[config.mk]
export PLATFORM = ihp-sg13g2
export DESIGN_NAME = async_sram_ctrl_flat
export DESIGN_NICKNAME = d
export VERILOG_FILES = /design/src/rtl/async_sram_ctrl_pkg.sv /design/src/rtl/async_sram_ctrl_if.sv /design/src/rtl/async_sram_ctrl.sv /design/src/flat_wrapper.sv
export SDC_FILE = /design/constraint.sdc
export NUM_CORES = 1
export LEC_CHECK = 0
export BUFFER_PORTS_ARGS = -buffer_cell sg13g2_buf_2
export CORE_AREA = 20 20 130 133
export CTS_BUF_LIST = sg13g2_buf_8
export DETAILED_ROUTE_END_ITERATION = 7
export DIE_AREA = 0 0 150 153
export MAX_ROUTING_LAYER = Metal4
export PLACE_DENSITY = 0.77
export REMOVE_ABC_BUFFERS = 1
export SYNTH_ARGS = -nofsm -noshare
export SYNTH_HDL_FRONTEND = slang
export SYNTH_SLANG_ARGS = --single-unit
[constraint.sdc]
create_clock -name clk -period 0.8 [get_ports clk]
set_input_delay 0.12 -clock clk [delete_from_list [all_inputs] [get_ports clk]]
set_output_delay 0.12 -clock clk [all_outputs]
set_load 0.01 [all_outputs]
[src/rtl/async_sram_ctrl_pkg.sv]
// Shared definitions for the async SRAM controller and its PHY: state encoding,
// default bus widths and the legal read wait-state range.
package async_sram_ctrl_pkg;

    localparam int W_ADDR_DFLT     = 18;
    localparam int W_DATA_DFLT     = 16;
    localparam int READ_CYCLES_MIN = 1;
    localparam int READ_CYCLES_MAX = 15;
    localparam int W_CNT           = 4;

    typedef enum logic [2:0] {
        ST_IDLE      = 3'd0,
        ST_RD        = 3'd1,
        ST_WR_SETUP  = 3'd2,
        ST_WR_STROBE = 3'd3,
        ST_WR_HOLD   = 3'd4
    } state_e;

    function automatic bit read_cycles_ok(input int rc);
        return (rc >= READ_CYCLES_MIN) && (rc <= READ_CYCLES_MAX);
    endfunction

endpackage

[src/rtl/async_sram_ctrl_if.sv]
// Word request/response channel between a single requester and the SRAM controller.
interface async_sram_ctrl_if #(
    parameter int W_ADDR = async_sram_ctrl_pkg::W_ADDR_DFLT,
    parameter int W_DATA = async_sram_ctrl_pkg::W_DATA_DFLT
) ();

    logic                  req_valid;
    logic                  req_ready;
    logic                  req_write;
    logic [W_ADDR-1:0]     req_addr;
    logic [W_DATA-1:0]     req_wdata;
    logic [W_DATA/8-1:0]   req_wmask;
    logic                  resp_valid;
    logic [W_DATA-1:0]     resp_rdata;

    modport master (
        output req_valid, req_write, req_addr, req_wdata, req_wmask,
        input  req_ready, resp_valid, resp_rdata
    );

    modport slave (
        input  req_valid, req_write, req_addr, req_wdata, req_wmask,
        output req_ready, resp_valid, resp_rdata
    );

endinterface

[src/rtl/async_sram_ctrl.sv]
// Sequences word reads/writes into registered ctrl_* strobes for the async SRAM PHY,
// owning read wait-states, the write strobe and DQ turnaround.
module async_sram_ctrl
    import async_sram_ctrl_pkg::*;
#(
    parameter int W_ADDR      = W_ADDR_DFLT,
    parameter int W_DATA      = W_DATA_DFLT,
    parameter int READ_CYCLES = 2
) (
    input  logic                clk,
    input  logic                rst,
    async_sram_ctrl_if.slave    bus,
    output logic [W_ADDR-1:0]   ctrl_addr,
    output logic [W_DATA-1:0]   ctrl_dq_out,
    output logic [W_DATA-1:0]   ctrl_dq_oe,
    input  logic [W_DATA-1:0]   ctrl_dq_in,
    output logic                ctrl_ce_n,
    output logic                ctrl_we_n,
    output logic                ctrl_oe_n,
    output logic [W_DATA/8-1:0] ctrl_byte_n
);

    localparam int W_BE = W_DATA / 8;

    if (!read_cycles_ok(READ_CYCLES)) begin : g_bad_read_cycles
        $error("async_sram_ctrl: READ_CYCLES=%0d outside %0d..%0d",
               READ_CYCLES, READ_CYCLES_MIN, READ_CYCLES_MAX);
    end
    if ((W_DATA % 8) != 0 || W_DATA == 0) begin : g_bad_w_data
        $error("async_sram_ctrl: W_DATA=%0d is not a multiple of 8", W_DATA);
    end

    state_e            state, state_nxt;
    logic [W_CNT-1:0]  cnt, cnt_nxt;
    logic [W_ADDR-1:0] addr_nxt;
    logic [W_DATA-1:0] dq_out_nxt;
    logic [W_BE-1:0]   byte_n_nxt;
    logic              ce_n_nxt, we_n_nxt, oe_n_nxt;
    logic              dq_oe_q, dq_oe_nxt;
    logic              resp_valid_q, resp_valid_nxt;
    logic [W_DATA-1:0] resp_rdata_q, resp_rdata_nxt;

    // A single enable bit fans out to every lane, so the lanes can never disagree.
    assign ctrl_dq_oe     = {W_DATA{dq_oe_q}};
    assign bus.req_ready  = (state == ST_IDLE) && !rst;
    assign bus.resp_valid = resp_valid_q;
    assign bus.resp_rdata = resp_rdata_q;

    always_comb begin
        state_nxt      = state;
        cnt_nxt        = cnt;
        addr_nxt       = ctrl_addr;
        dq_out_nxt     = ctrl_dq_out;
        byte_n_nxt     = ctrl_byte_n;
        ce_n_nxt       = 1'b1;
        we_n_nxt       = 1'b1;
        oe_n_nxt       = 1'b1;
        dq_oe_nxt      = 1'b0;
        resp_valid_nxt = 1'b0;
        resp_rdata_nxt = resp_rdata_q;

        case (state)
            ST_IDLE: begin
                if (bus.req_valid) begin
                    addr_nxt = bus.req_addr;
                    ce_n_nxt = 1'b0;
                    if (bus.req_write) begin
                        state_nxt  = ST_WR_SETUP;
                        byte_n_nxt = ~bus.req_wmask;
                        dq_out_nxt = bus.req_wdata;
                    end else begin
                        state_nxt  = ST_RD;
                        byte_n_nxt = '0;
                        oe_n_nxt   = 1'b0;
                        cnt_nxt    = W_CNT'(READ_CYCLES);
                    end
                end
            end
            ST_RD: begin
                ce_n_nxt = 1'b0;
                oe_n_nxt = 1'b0;
                if (cnt == '0) begin
                    // CE/OE linger through the following IDLE cycle so a
                    // back-to-back read keeps OE asserted without a gap.
                    state_nxt      = ST_IDLE;
                    resp_valid_nxt = 1'b1;
                    resp_rdata_nxt = ctrl_dq_in;
                end else begin
                    cnt_nxt = cnt - W_CNT'(1);
                end
            end
            ST_WR_SETUP: begin
                state_nxt = ST_WR_STROBE;
                ce_n_nxt  = 1'b0;
                we_n_nxt  = 1'b0;
                dq_oe_nxt = 1'b1;
            end
            ST_WR_STROBE: begin
                state_nxt = ST_WR_HOLD;
                ce_n_nxt  = 1'b0;
                dq_oe_nxt = 1'b1;
            end
            ST_WR_HOLD: begin
                state_nxt = ST_IDLE;
            end
            default: begin
                state_nxt = ST_IDLE;
            end
        endcase
    end

    always_ff @(posedge clk) begin
        if (rst) begin
            state        <= ST_IDLE;
            cnt          <= '0;
            ctrl_addr    <= '0;
            ctrl_dq_out  <= '0;
            ctrl_byte_n  <= '1;
            ctrl_ce_n    <= 1'b1;
            ctrl_we_n    <= 1'b1;
            ctrl_oe_n    <= 1'b1;
            dq_oe_q      <= 1'b0;
            resp_valid_q <= 1'b0;
            resp_rdata_q <= '0;
        end else begin
            state        <= state_nxt;
            cnt          <= cnt_nxt;
            ctrl_addr    <= addr_nxt;
            ctrl_dq_out  <= dq_out_nxt;
            ctrl_byte_n  <= byte_n_nxt;
            ctrl_ce_n    <= ce_n_nxt;
            ctrl_we_n    <= we_n_nxt;
            ctrl_oe_n    <= oe_n_nxt;
            dq_oe_q      <= dq_oe_nxt;
            resp_valid_q <= resp_valid_nxt;
            resp_rdata_q <= resp_rdata_nxt;
        end
    end

endmodule

[src/flat_wrapper.sv]
// flat-port wrapper written by rule: the top's interface ports become plain ports
module async_sram_ctrl_flat import async_sram_ctrl_pkg::*;
#(
    parameter int W_ADDR      = W_ADDR_DFLT,
    parameter int W_DATA      = W_DATA_DFLT,
    parameter int READ_CYCLES = 2
)
  (clk, rst, ctrl_addr, ctrl_dq_out, ctrl_dq_oe, ctrl_dq_in, ctrl_ce_n, ctrl_we_n, ctrl_oe_n, ctrl_byte_n, bus_req_valid, bus_req_write, bus_req_addr, bus_req_wdata, bus_req_wmask, bus_req_ready, bus_resp_valid, bus_resp_rdata);
  async_sram_ctrl_if #(.W_ADDR(W_ADDR), .W_DATA(W_DATA)) bus_i ();
  input  logic clk;
  input  logic rst;
  output logic [W_ADDR-1:0] ctrl_addr;
  output logic [W_DATA-1:0] ctrl_dq_out;
  output logic [W_DATA-1:0] ctrl_dq_oe;
  input  logic [W_DATA-1:0] ctrl_dq_in;
  output logic ctrl_ce_n;
  output logic ctrl_we_n;
  output logic ctrl_oe_n;
  output logic [W_DATA/8-1:0] ctrl_byte_n;
  input wire logic [$bits(bus_i.req_valid)-1:0] bus_req_valid;
  input wire logic [$bits(bus_i.req_write)-1:0] bus_req_write;
  input wire logic [$bits(bus_i.req_addr)-1:0] bus_req_addr;
  input wire logic [$bits(bus_i.req_wdata)-1:0] bus_req_wdata;
  input wire logic [$bits(bus_i.req_wmask)-1:0] bus_req_wmask;
  output wire logic [$bits(bus_i.req_ready)-1:0] bus_req_ready;
  output wire logic [$bits(bus_i.resp_valid)-1:0] bus_resp_valid;
  output wire logic [$bits(bus_i.resp_rdata)-1:0] bus_resp_rdata;
  assign bus_i.req_valid = bus_req_valid;
  assign bus_i.req_write = bus_req_write;
  assign bus_i.req_addr = bus_req_addr;
  assign bus_i.req_wdata = bus_req_wdata;
  assign bus_i.req_wmask = bus_req_wmask;
  assign bus_req_ready = bus_i.req_ready;
  assign bus_resp_valid = bus_i.resp_valid;
  assign bus_resp_rdata = bus_i.resp_rdata;
  async_sram_ctrl #(.W_ADDR(W_ADDR), .W_DATA(W_DATA), .READ_CYCLES(READ_CYCLES)) u_core (.clk(clk), .rst(rst), .bus(bus_i), .ctrl_addr(ctrl_addr), .ctrl_dq_out(ctrl_dq_out), .ctrl_dq_oe(ctrl_dq_oe), .ctrl_dq_in(ctrl_dq_in), .ctrl_ce_n(ctrl_ce_n), .ctrl_we_n(ctrl_we_n), .ctrl_oe_n(ctrl_oe_n), .ctrl_byte_n(ctrl_byte_n));
endmodule
======== Word level (Yosys, flattened, before mapping) ========
Index checks and enable logic that the tools add are counted.
operators by class
  $add $sub $neg .......................... 1
  eq/ne operators ......................... 7
  muxes and demuxes ....................... 17
  bitwise gates (word level) .............. 2
  reductions and logical operators ........ 13
operators by type and width
  cell                                                                    count
  4-bit 2-to-1 mux                                                        3
  3-bit one-hot mux with 4 select lines                                   1
  4-bit one-hot mux with 2 select lines                                   1
  3-bit by 2-bit equality test with 1-bit output (second input constant)  2
  1-bit 2-to-1 mux                                                        6
  3-bit 2-to-1 mux                                                        2
  2-bit != test (second input constant)                                   3
  2-bit AND reduction                                                     3
  4-bit zero test                                                         1
  2-bit 2-to-1 mux                                                        2
  1-bit one-hot mux with 2 select lines                                   2
  4-bit AND reduction                                                     1
  2-bit OR reduction                                                      2
  4-bit by 1-bit subtractor with 4-bit output (second input constant)     1
  3-bit by 1-bit equality test with 1-bit output (second input constant)  1
  3-bit zero test                                                         1
  3-bit AND reduction                                                     1
  3-bit OR reduction                                                      1
  2-bit by 1-bit != test with 1-bit output (second input constant)        1
  2-bit NOT                                                               1
  2-bit nonzero test                                                      1
  1-bit logical AND                                                       1
  1-bit zero test                                                         1
  1-bit NOT                                                               1
storage, ports and cells
  register bits ........................... 64
  output and inout port bits .............. 73
  logic and storage cells ................. 51

======== Logic depth before layout (Yosys ltp) ========
Gate-level depths: netlist of the first run.
  word-level depth ........................ 3
  depth in mapped cells ................... 6

======== Least setup slack after synthesis of the first run ========
OpenSTA, ideal clock, no wires.
  path type ............................... register to register
  start ................................... register u_core.cnt[0]
  end ..................................... register u_core.resp_rdata_q[0] (netlist: u_core.bus.resp_rdata[0])
  arrival ................................. 812 ps
  required time ........................... 674 ps
  slack ................................... -138 ps
  cell stages (with the launch flop) ...... 7
  buffers on the path ..................... 2
  period minus slack after synthesis ...... 938 ps
  cells stage by stage .................... dfrbpq_1 -> nor4_2 -> and3_1 -> buf_8 -> buf_16 -> nand2_2 -> a21oi_2
on the way
  cells in the longest elaborated chain, start to end .. 2
ends and longest elaborated chain
  item                           RTL line                RTL
  from (decl)                    async_sram_ctrl.sv:34   logic [W_CNT-1:0] cnt, cnt_nxt;
  from (signal assigned)         async_sram_ctrl.sv:127  cnt <= cnt_nxt;
  4-bit zero test                async_sram_ctrl.sv:82   if (cnt == '0) begin
  2-bit AND reduction (no line)  n/a
  to (signal assigned)           async_sram_ctrl.sv:136  resp_rdata_q <= resp_rdata_nxt;
  to (decl)                      async_sram_ctrl.sv:41   logic [W_DATA-1:0] resp_rdata_q, resp_rdata_nxt;
No other way between the ends.
A chain may end at the register's enable or synchronous reset.

======== Final worst setup path of the first run ========
  start ................................... register u_core.cnt[3]
  end ..................................... register u_core.resp_rdata_q[10] (netlist: u_core.bus.resp_rdata[10])
Same word-level chain as after synthesis.

==> run metrics, run 1 <==
status=complete, but fails checks; violated checks=max-fanout violations, negative setup slack; Peak VDD IR=0.0190 V; min-delay src=ctrl_dq_in[15]; DIE AREA=23000 um2; Worst Hold Slack=0.0648 ns; vias in the first global route=2643; Syn-to-layout area delta=49.0%; Synth top area share=0.595; post-route ant nets=0; tap cells=0; sequential fraction of the synthesis area=0.595; Final Net Count=582; clk root buf=buf_8; Worst EP required=0.89 ns; die width=150 um; final wirelength=12400 um; Worst Tran Pin Value=0.226 ns; most numerous cell in the Yosys netlist=nand2_1; Yosys cell types=28; initial antenna violation count=0; GRT Util Overall=0.101; Ys Warns=1; Starting Density=0.439; Cells on Worst Hold Path=3; WL per Instance=23.7 um; CTS sink cnt=64; num rows=29; mapped cell area=5270 um2; Rel. slew slack=0.910; Max Clock Skew=0.00375 ns; CTS tree=built; hpwl dp=9940 um; max-fanout violation count=1; worst-path cell chain=nor4_2 -> and3_2 -> buf_8 -> nand2_2 -> a21oi_2; critical-path maximum fanout=6; setup violators final=56; crit path buf inv count=1; port bufs=128; dominant cell type by area after synthesis=dfrbpq_1; fin worst setup slack=-0.157 ns; worst min path class=input port to register; Peak Freq=1.04 GHz; DIE HEIGHT=153 um; Setup Crit Path Kind=register to register; CP Capture Type=register; cell family with most CP delay=simple AND/OR/NAND/NOR gates; routed wl Metal4=39 um; num ports=129; ys flop type=dfrbpq_1; crit path DAT=1.05 ns; crit path from=u_core.cnt[3]; via count=2486; post-synthesis register bit count=64; CTS clk-pin slew, worst paths=0.03 ns; later-pin clock latency in the skew report=0.22 ns; clk buf depth=2; Hold Buf Count CTS=0; Tmin final=0.957 ns; delay of the slowest cell on the worst path=0.23 ns; Placed Instances=502; Max stage delay cell, worst path=and3_2; Synth area leaders=dfrbpq_1 60%, nand2_1 13%, a21oi_1 7.8%, buf_1 3.4%, a21oi_2 2.8%; Antenna diodes=0; Commonest cells post-synth=96 x nand2_1, 64 x dfrbpq_1, 45 x a21oi_1; Finished Layout Cells=524; Final GP Congestion=0.673; aggregate global routing overflow=0; Crit. path cell count=5; max_cap viols=0; Core Area=12000 um2; Final Hold Violating Endpoints=0; First-pass DRT Iterations=4; DR iter-0 viols=86; Metal2 wire length=7210 um; DRC violations left=0; FF-to-FF path depth=5; first-pass GRT wire length=18400 um; DR vias/cell=4.74; leak pwr=315 nW; syn_area_per_cell=17.5 um2; largest net degree at the start of global routing=17; Metal3 Wirelength=5160 um; Gate Count Post-Synth=301; power per cell area=1040 nW/um2; Reg2Reg Launch Point=u_core.cnt[3]; RSZ-0062 raised after global routing=true; Final Slew Violations=0; H-tree depth=4; Inserted Clock Buffers=17; share of layout cells above drive strength 1=0.527; CP Launch Type=register; Tcrit/Tclk final=1.20
==> report_power, final <==
group / total (mW) / switching, mW / internal [mW]
sequential: 4.66 / 0.0695 / 4.59
combinational: 1.07 / 0.554 / 0.513
clock: 2.40 / 0.863 / 1.54
==> kinds of logic after synthesis <==
kind of cell	after synthesis	synth area share
simple gates	136	0.214
compound gates	63	0.120
flops	64	0.595
other cells	1	0.00138
buf+inv	37	0.0699
==> routing by layer <==
| layer | global-route usage | share of wire |
|---|---|---|
| Metal2 | 0.192 | 0.58 |
| Metal3 | 0.110 | 0.42 |
| Metal4 | 0 | 0.0031 |
| Metal5 | - | 0 |
==> worst paths after layout <==
path	to	slack (ns)
min reg2reg	u_core.bus.resp_rdata[15]	0.29
max reg2reg	u_core.bus.resp_rdata[10]	-0.16
min	u_core.bus.resp_rdata[15]	0.06
max	u_core.bus.resp_rdata[10]	-0.16
==> cell usage in the layout, fill, tap and decap left out, types with 4 or more instances in the layout <==
| cell type | n |
|---|---|
| nand2_2 | 46 |
| buf_1 | 20 |
| dfrbpq_2 | 6 |
| buf_2 | 140 |
| a21oi_1 | 19 |
| buf_4 | 9 |
| buf_8 | 27 |
| nand2_1 | 60 |
| tiehi | 64 |
| dfrbpq_1 | 58 |
| o21ai_1 | 7 |
| a21oi_2 | 36 |
| nand3b_1 | 4 |
==> metrics by stage <==
step           cell area (um2)  setup TNS [ns]  setup slack (ns)  power (mW)  utilization
6_report                  7850           -5.73            -0.157        8.13        0.654
5_1_grt                   7850           -8.88            -0.204        8.41        0.654
4_1_cts                   7590           -6.10            -0.144        8.08        0.632
3_5_place_dp              6970           -6.32            -0.150        5.56        0.581
3_3_place_gp              6950           -4.53            -0.122        5.53        0.580
2_1_floorplan             5360          -12.18            -0.296        5.04            -
==> worst register-to-register path, stage delays in order, from the launching register on <==
cell      delay (ns)
dfrbpq_2        0.19
nor4_2          0.18
and3_2          0.23
buf_8           0.11
nand2_2         0.05
a21oi_2         0.07
==> flip-flops by register name, indices dropped and copies added, names as in the netlist, 2 cells and up <==
signal                 cells
u_core.cnt                 4
u_core.ctrl_dq_out        16
u_core.ctrl_addr          18
u_core.bus.resp_rdata     16
u_core.ctrl_byte_n         2
u_core.state               3
==> layout make-up <==
cell class                 instances  area (um2)
multi-input combinational        199        2050
inverter                           1        5.44
tie                               64         464
fill                             608        4150
sequential                        64        3150
timing repair buffer             179        1780
clock buffer                      17         401
==> timing repair <==
item / CTS / global route
resized for setup: 42 / 57
pin swaps: 25 / 44
setup endpoints to repair: 59 / 75
setup buffers: 4 / 3
(Power assumes the default switching activity.)
==> run 2, diff against run 1 <==
--- a/config.mk
+++ b/config.mk
@@ -7,10 +7,8 @@
 export LEC_CHECK = 0
 export BUFFER_PORTS_ARGS = -buffer_cell sg13g2_buf_2
-export CORE_AREA = 20 20 130 133
+export CORE_AREA = 20 20 148 151
 export CTS_BUF_LIST = sg13g2_buf_8
 export DETAILED_ROUTE_END_ITERATION = 7
-export DIE_AREA = 0 0 150 153
-export MAX_ROUTING_LAYER = Metal4
-export PLACE_DENSITY = 0.77
+export DIE_AREA = 0 0 168 171
 export REMOVE_ABC_BUFFERS = 1
 export SYNTH_ARGS = -nofsm -noshare
==> constraint.sdc (replaced) <==
create_clock -name clk -period 0.8 [get_ports clk]
set_input_delay 0.04 -clock clk [delete_from_list [all_inputs] [get_ports clk]]
set_output_delay 0.04 -clock clk [all_outputs]
set_load 0.01 [all_outputs]
==> run metrics, run 2 (synthesis gave the netlist of run 1 again) <==
status=complete, but fails checks; violated checks=max-fanout violations, negative setup slack; via count=2743 (+10%); worst min path class=input port to register; FF-to-FF path depth=5 (unchanged); clk buf depth=2 (unchanged); Clock Power Share=0.288 (-0.008); filler cell count=846 (+39%); commonest non-fill, non-tap cell in the layout=buf_2; DR top layer=Metal4; commonest cells after routing, fill and taps aside=142 x buf_2, 71 x nand2_2, 64 x tiehi; cell family with most CP delay=simple AND/OR/NAND/NOR gates; largest net degree at the start of global routing=17 (unchanged); delay of the slowest cell on the worst path=0.23 ns (about the same); CTS clk-pin slew, worst paths=0.03 ns (about the same); GRT Util Overall=0.0677 (-0.0335); switching power=1.57 mW (+5.4%); RSZ-0062 raised after global routing=true; DRC violations left=0 (unchanged); setup violators final=59 (+5.4%); min-delay src=bus_req_wdata[13]; num rows=33 (+14%); Starting Density=0.331 (-0.108); max_cap viols=0 (unchanged); Syn-to-layout area delta=67.7%; max-fanout violation count=1 (unchanged); vias in the first global route=3048 (+15%); Reg2Reg Launch Point=u_core.state[1]; DR vias/cell=4.74 (-0.14%); dpl cell area=7030 um2 (+0.94%); DIE AREA=28700 um2 (+25%); fin util=0.554 (-0.0998); CTS tree=built; fin worst setup slack=-0.149 ns (+0.00820 ns); crit path DAT=1.04 ns (about the same); Core Area=15900 um2 (+33%); num ports=129 (unchanged); DR iter-0 viols=114 (+33%); Inserted Clock Buffers=17 (unchanged); Worst Tran Pin Value=0.231 ns (+0.00490 ns); Metal2 wire length=7970 um (+10%); crit path buf inv count=1 (unchanged); initial antenna violation count=0 (unchanged); Worst Hold Slack=0.0114 ns (-0.0534 ns); CP Capture Type=register; Worst Hold End=u_core.ctrl_dq_out[13]; Final Hold Violating Endpoints=0 (unchanged); Worst EP required=0.89 ns (about the same); leak pwr=520 nW (+65%); Tcrit/Tclk final=1.19 (-0.0102); final instance area=8830 um2 (+13%); Internal=6.81 mW (+2.6%); share of layout cells above drive strength 1=0.530 (+0.00351); aggregate global routing overflow=0 (unchanged); WL per Instance=24.6 um (+3.7%); H-tree depth=4 (unchanged); Logic pwr share=0.156 (+0.025); later-pin clock latency in the skew report=0.22 ns (about the same); Peak VDD IR=0.0111 V (-41%); hpwl dp=10200 um (+2.7%); Reg-to-Reg End=u_core.ctrl_dq_out[8]; worst-path cell chain=nor3_2 -> and3_2 -> buf_8 -> nand2_2 -> a21oi_2; Max stage delay cell, worst path=and3_2; post-place setup slack=-0.173 ns (-0.0225 ns); Largest register FFs=18 (unchanged); CP Launch Type=register; critical-path maximum fanout=8 (+2); routed wl Metal4=148 um (+280%); tap cells=0 (unchanged); final wirelength=14200 um (+15%); register name with the most flops=u_core.ctrl_addr; die width=168 um (+12%); Setup Crit Path Kind=register to register; DIE HEIGHT=171 um (+12%); Final GP Congestion=0.572 (-15%); clk root buf=buf_8; CTS sink cnt=64 (unchanged); Peak Freq=1.05 GHz (+0.86%); Rel. slew slack=0.908 (-0.00195); first-pass GRT wire length=21300 um (+16%); Final Slew Violations=0 (unchanged); sequential share of power=0.556 (-0.017); Antenna diodes=0 (unchanged); R2R Setup Slk=-0.15 ns (about the same); Final Net Count=637 (+9.5%); Max Clock Skew=0.00373 ns (-0.0000214 ns); Cells on Worst Hold Path=3 (unchanged); Tmin final=0.949 ns (-0.00820 ns); power per cell area=949 nW/um2 (-8.3%); port bufs=128 (unchanged); Metal3 Wirelength=6100 um (+18%); First-pass DRT Iterations=4 (unchanged); setup TNS after final layout=-6.39 ns (-0.660 ns); Net Sw Frac=0.187 (+0.00406); post-route ant nets=0 (unchanged)
==> run 2: cell type report <==
type,count,area (um2),share of cell area
tie,64,464,0.0526
inverter,1,5.44,0.000616
clock buffer,17,401,0.0454
multi-input combinational,199,2170,0.246
timing repair buffer,234,2640,0.299
sequential,64,3140,0.356
==> run 2: tightest hold or removal path: stages <==
cell	delay (ns)
buf_2	0.07
nand2_1	0.04
a21oi_1	0.05
==> run 2: layer usage <==
metal	vias up	global-route usage
Metal1	1510	-
Metal3	27	0.103
Metal2	1206	0.176
Metal5	-	0
Metal4	0	0.00113
==> run 2: worst max-delay path by stage <==
stage	start	to	slack, ns	cells after the start
2_1_floorplan	u_core.cnt[0]	u_core.bus.resp_rdata[0]	-0.30	4
3_3_place_gp	u_core.state[0]	u_core.ctrl_dq_out[8]	-0.17	5
3_5_place_dp	u_core.state[0]	u_core.ctrl_dq_out[8]	-0.17	5
4_1_cts	u_core.state[0]	u_core.ctrl_dq_out[3]	-0.15	5
5_1_grt	u_core.state[1]	u_core.ctrl_dq_out[8]	-0.22	5
6_report	u_core.state[1]	u_core.ctrl_dq_out[8]	-0.15	5
==> run 2: power groups by stage <==
stage                     clock network, mW  logic, mW  registers (mW)
final                                  2.41       1.31            4.66
after floorplan                           0      0.313            4.73
after global routing                   2.61       1.41            4.68
after detailed placement                  0      0.922            4.68
after global placement                    0      0.906            4.68
after CTS                              2.48       1.26            4.66
==> run 2: per-stage QoR <==
step	total power, mW	instances
after detailed placement	5.60	510
after global placement	5.58	510
after global routing	8.69	579
after floorplan	5.04	328
after CTS	8.40	578
final	8.38	579
==> run 2: what timing repair did <==
item                       CTS  global route
hold endpoints to repair    47             1
gates resized for setup    113            18
setup buffers                4             1
pin swaps                   66             9
setup endpoints to repair   60            63
hold buffers                47             1
gates cloned                 0             0
==> run 3, diff against run 2 <==
- SETUP_SLACK_MARGIN: unset -> 0.05
- clock period: 0.8 -> 1.15 ns (I/O delays scaled with it)
==> run metrics, run 3 (synthesis gave the netlist of run 1 again) <==
status=complete, but fails checks; violated checks=max-fanout violations; aggregate global routing overflow=0 (unchanged); Tcrit/Tclk final=0.895 (-0.291); Max stage delay cell, worst path=dfrbpq_1; num ports=129 (unchanged); GRT Util Overall=0.0575 (-0.0101); Rel. slew slack=0.903 (-0.00491); Worst Tran Pin Value=0.244 ns (+0.0123 ns); First-pass DRT Iterations=4 (unchanged); setup TNS after final layout=0 ns (+6.39 ns); DRC violations left=0 (unchanged); Largest register FFs=18 (unchanged); CP Capture Type=register; vias in the first global route=2660 (-13%); Starting Density=0.331 (unchanged); Setup Crit Path Kind=register to register; Final Hold Violating Endpoints=0 (unchanged); max-fanout violation count=1 (unchanged); Antenna diodes=0 (unchanged); tap cells=0 (unchanged); Final Net Count=582 (-8.6%); DR vias/cell=4.72 (-0.30%); Final Slew Violations=0 (unchanged); commonest cells after routing, fill and taps aside=136 x buf_2, 96 x nand2_1, 64 x dfrbpq_1, 64 x tiehi, 45 x a21oi_1; die width=168 um (unchanged); CTS tree=built; Finished Layout Cells=524 (-9.5%); CTS clk-pin slew, worst paths=0.03 ns (about the same); Peak VDD IR=0.00710 V (-36%); Final GP Congestion=0.570 (-0.30%); max_cap viols=0 (unchanged); leak pwr=568 nW (+9.1%); clk root buf=buf_8; routed wl Metal4=84 um (-43%); CTS sink cnt=64 (unchanged); first-pass GRT wire length=18000 um (-15%); Tmin final=1.03 ns (+0.0809 ns); DIE AREA=28700 um2 (unchanged); Worst EP required=1.24 ns (+0.35 ns); cell family with most CP delay=simple AND/OR/NAND/NOR gates; RSZ-0062 raised after global routing=true; Core Area=15900 um2 (unchanged); Max Clock Skew=0.00241 ns (-0.00132 ns); clk buf depth=2 (unchanged); later-pin clock latency in the skew report=0.22 ns (about the same); final wirelength=12100 um (-15%); WL per Instance=23.2 um (-5.6%); Syn-to-layout area delta=41.4%; CP Launch Type=register; Metal3 Wirelength=5910 um (-3.2%); DIE HEIGHT=171 um (unchanged); commonest non-fill, non-tap cell in the layout=buf_2; largest net degree at the start of global routing=17 (unchanged); power per cell area=740 nW/um2 (-22%); critical-path maximum fanout=8 (unchanged); crit path buf inv count=1 (unchanged); worst min path class=input port to register; initial antenna violation count=0 (unchanged); share of layout cells above drive strength 1=0.347 (-0.183); Inserted Clock Buffers=17 (unchanged); Metal2 wire length=6150 um (-23%); setup violators final=0 (-100%); register name with the most flops=u_core.ctrl_addr; DR iter-0 viols=100 (-12%); port bufs=128 (unchanged); num rows=33 (unchanged); Peak Freq=0.971 GHz (-7.9%); hpwl dp=10100 um (-1.4%); via count=2475 (-9.8%); H-tree depth=4 (unchanged); crit path DAT=1.12 ns (+0.08 ns); delay of the slowest cell on the worst path=0.22 ns (about the same); post-route ant nets=0 (unchanged); Placed Instances=486 (-4.7%); filler cell count=979 (+16%); worst-path cell chain=nor3_2 -> and2_1 -> buf_2 -> nand2_1 -> a21oi_1
==> run 3: cell types whose count changed in the layout (fill, tap and decap cells not counted), sizes merged <==
cell,before,now
buf,203,182
dlygate4sd3,48,14
==> run 3: cell type report <==
type | instances | area, um2 | area share
clock buffers | 17 | 401 | 0.0538
inverters | 1 | 5.44 | 0.000731
tie cells | 64 | 464 | 0.0623
repair buffers | 179 | 1690 | 0.226
multi-input cells | 199 | 1760 | 0.236
flip-flops and latches | 64 | 3140 | 0.421
==> run 3: metrics by stage <==
step	instance area, um2	setup slack, ns	power [mW]	utilization	hold slack [ns]
after floorplan	5360	0.0537	3.51	-	0.107
after global placement	6760	0.0711	3.82	0.424	0.225
after detailed placement	6760	0.0245	3.83	0.424	0.228
after CTS	7340	0.0505	5.55	0.461	0.000251
after global routing	7450	0.0326	5.73	0.468	0.000322
final	7450	0.120	5.51	0.468	0.0116
==> run 3: metal layers <==
layer   share of wire  GRT usage
Metal5              0          0
Metal4         0.0069          0
Metal3           0.49     0.0993
Metal2           0.51      0.135
==> run 3: worst register-to-register path, stage delays in order (launching register included) <==
cell      delay (ns)
dfrbpq_1        0.22
nor3_2          0.17
and2_1          0.21
buf_2           0.16
nand2_1         0.08
a21oi_1         0.07
==> run 3: final timing paths <==
| check | from | end | slack [ns] | depth (start not counted) |
|---|---|---|---|---|
| max | u_core.state[2] | u_core.ctrl_addr[6] | 0.12 | 5 |
| min | bus_req_wdata[12] | u_core.ctrl_dq_out[12] | 0.01 | 3 |
| max reg2reg | u_core.state[2] | u_core.ctrl_addr[6] | 0.12 | 5 |
| min reg2reg | u_core.ctrl_addr[12] | u_core.ctrl_addr[12] | 0.29 | 2 |
==> run 3: where the power goes <==
| part | total (mW) | internal, mW | switching [mW] |
|---|---|---|---|
| Clock | 1.67 | 1.07 | 0.594 |
| Sequential | 3.24 | 3.19 | 0.0501 |
| Combinational | 0.611 | 0.285 | 0.326 |
==> run 3: repair_timing <==
| action | in CTS | in global routing |
|---|---|---|
| pin swaps | 0 | 4 |
| setup buffers | 0 | 7 |
| endpoints found under the hold margin | 11 | 3 |
| gates resized for setup | 1 | 2 |
| endpoints found under the setup margin | 9 | 31 |
| hold buffers | 11 | 3 |
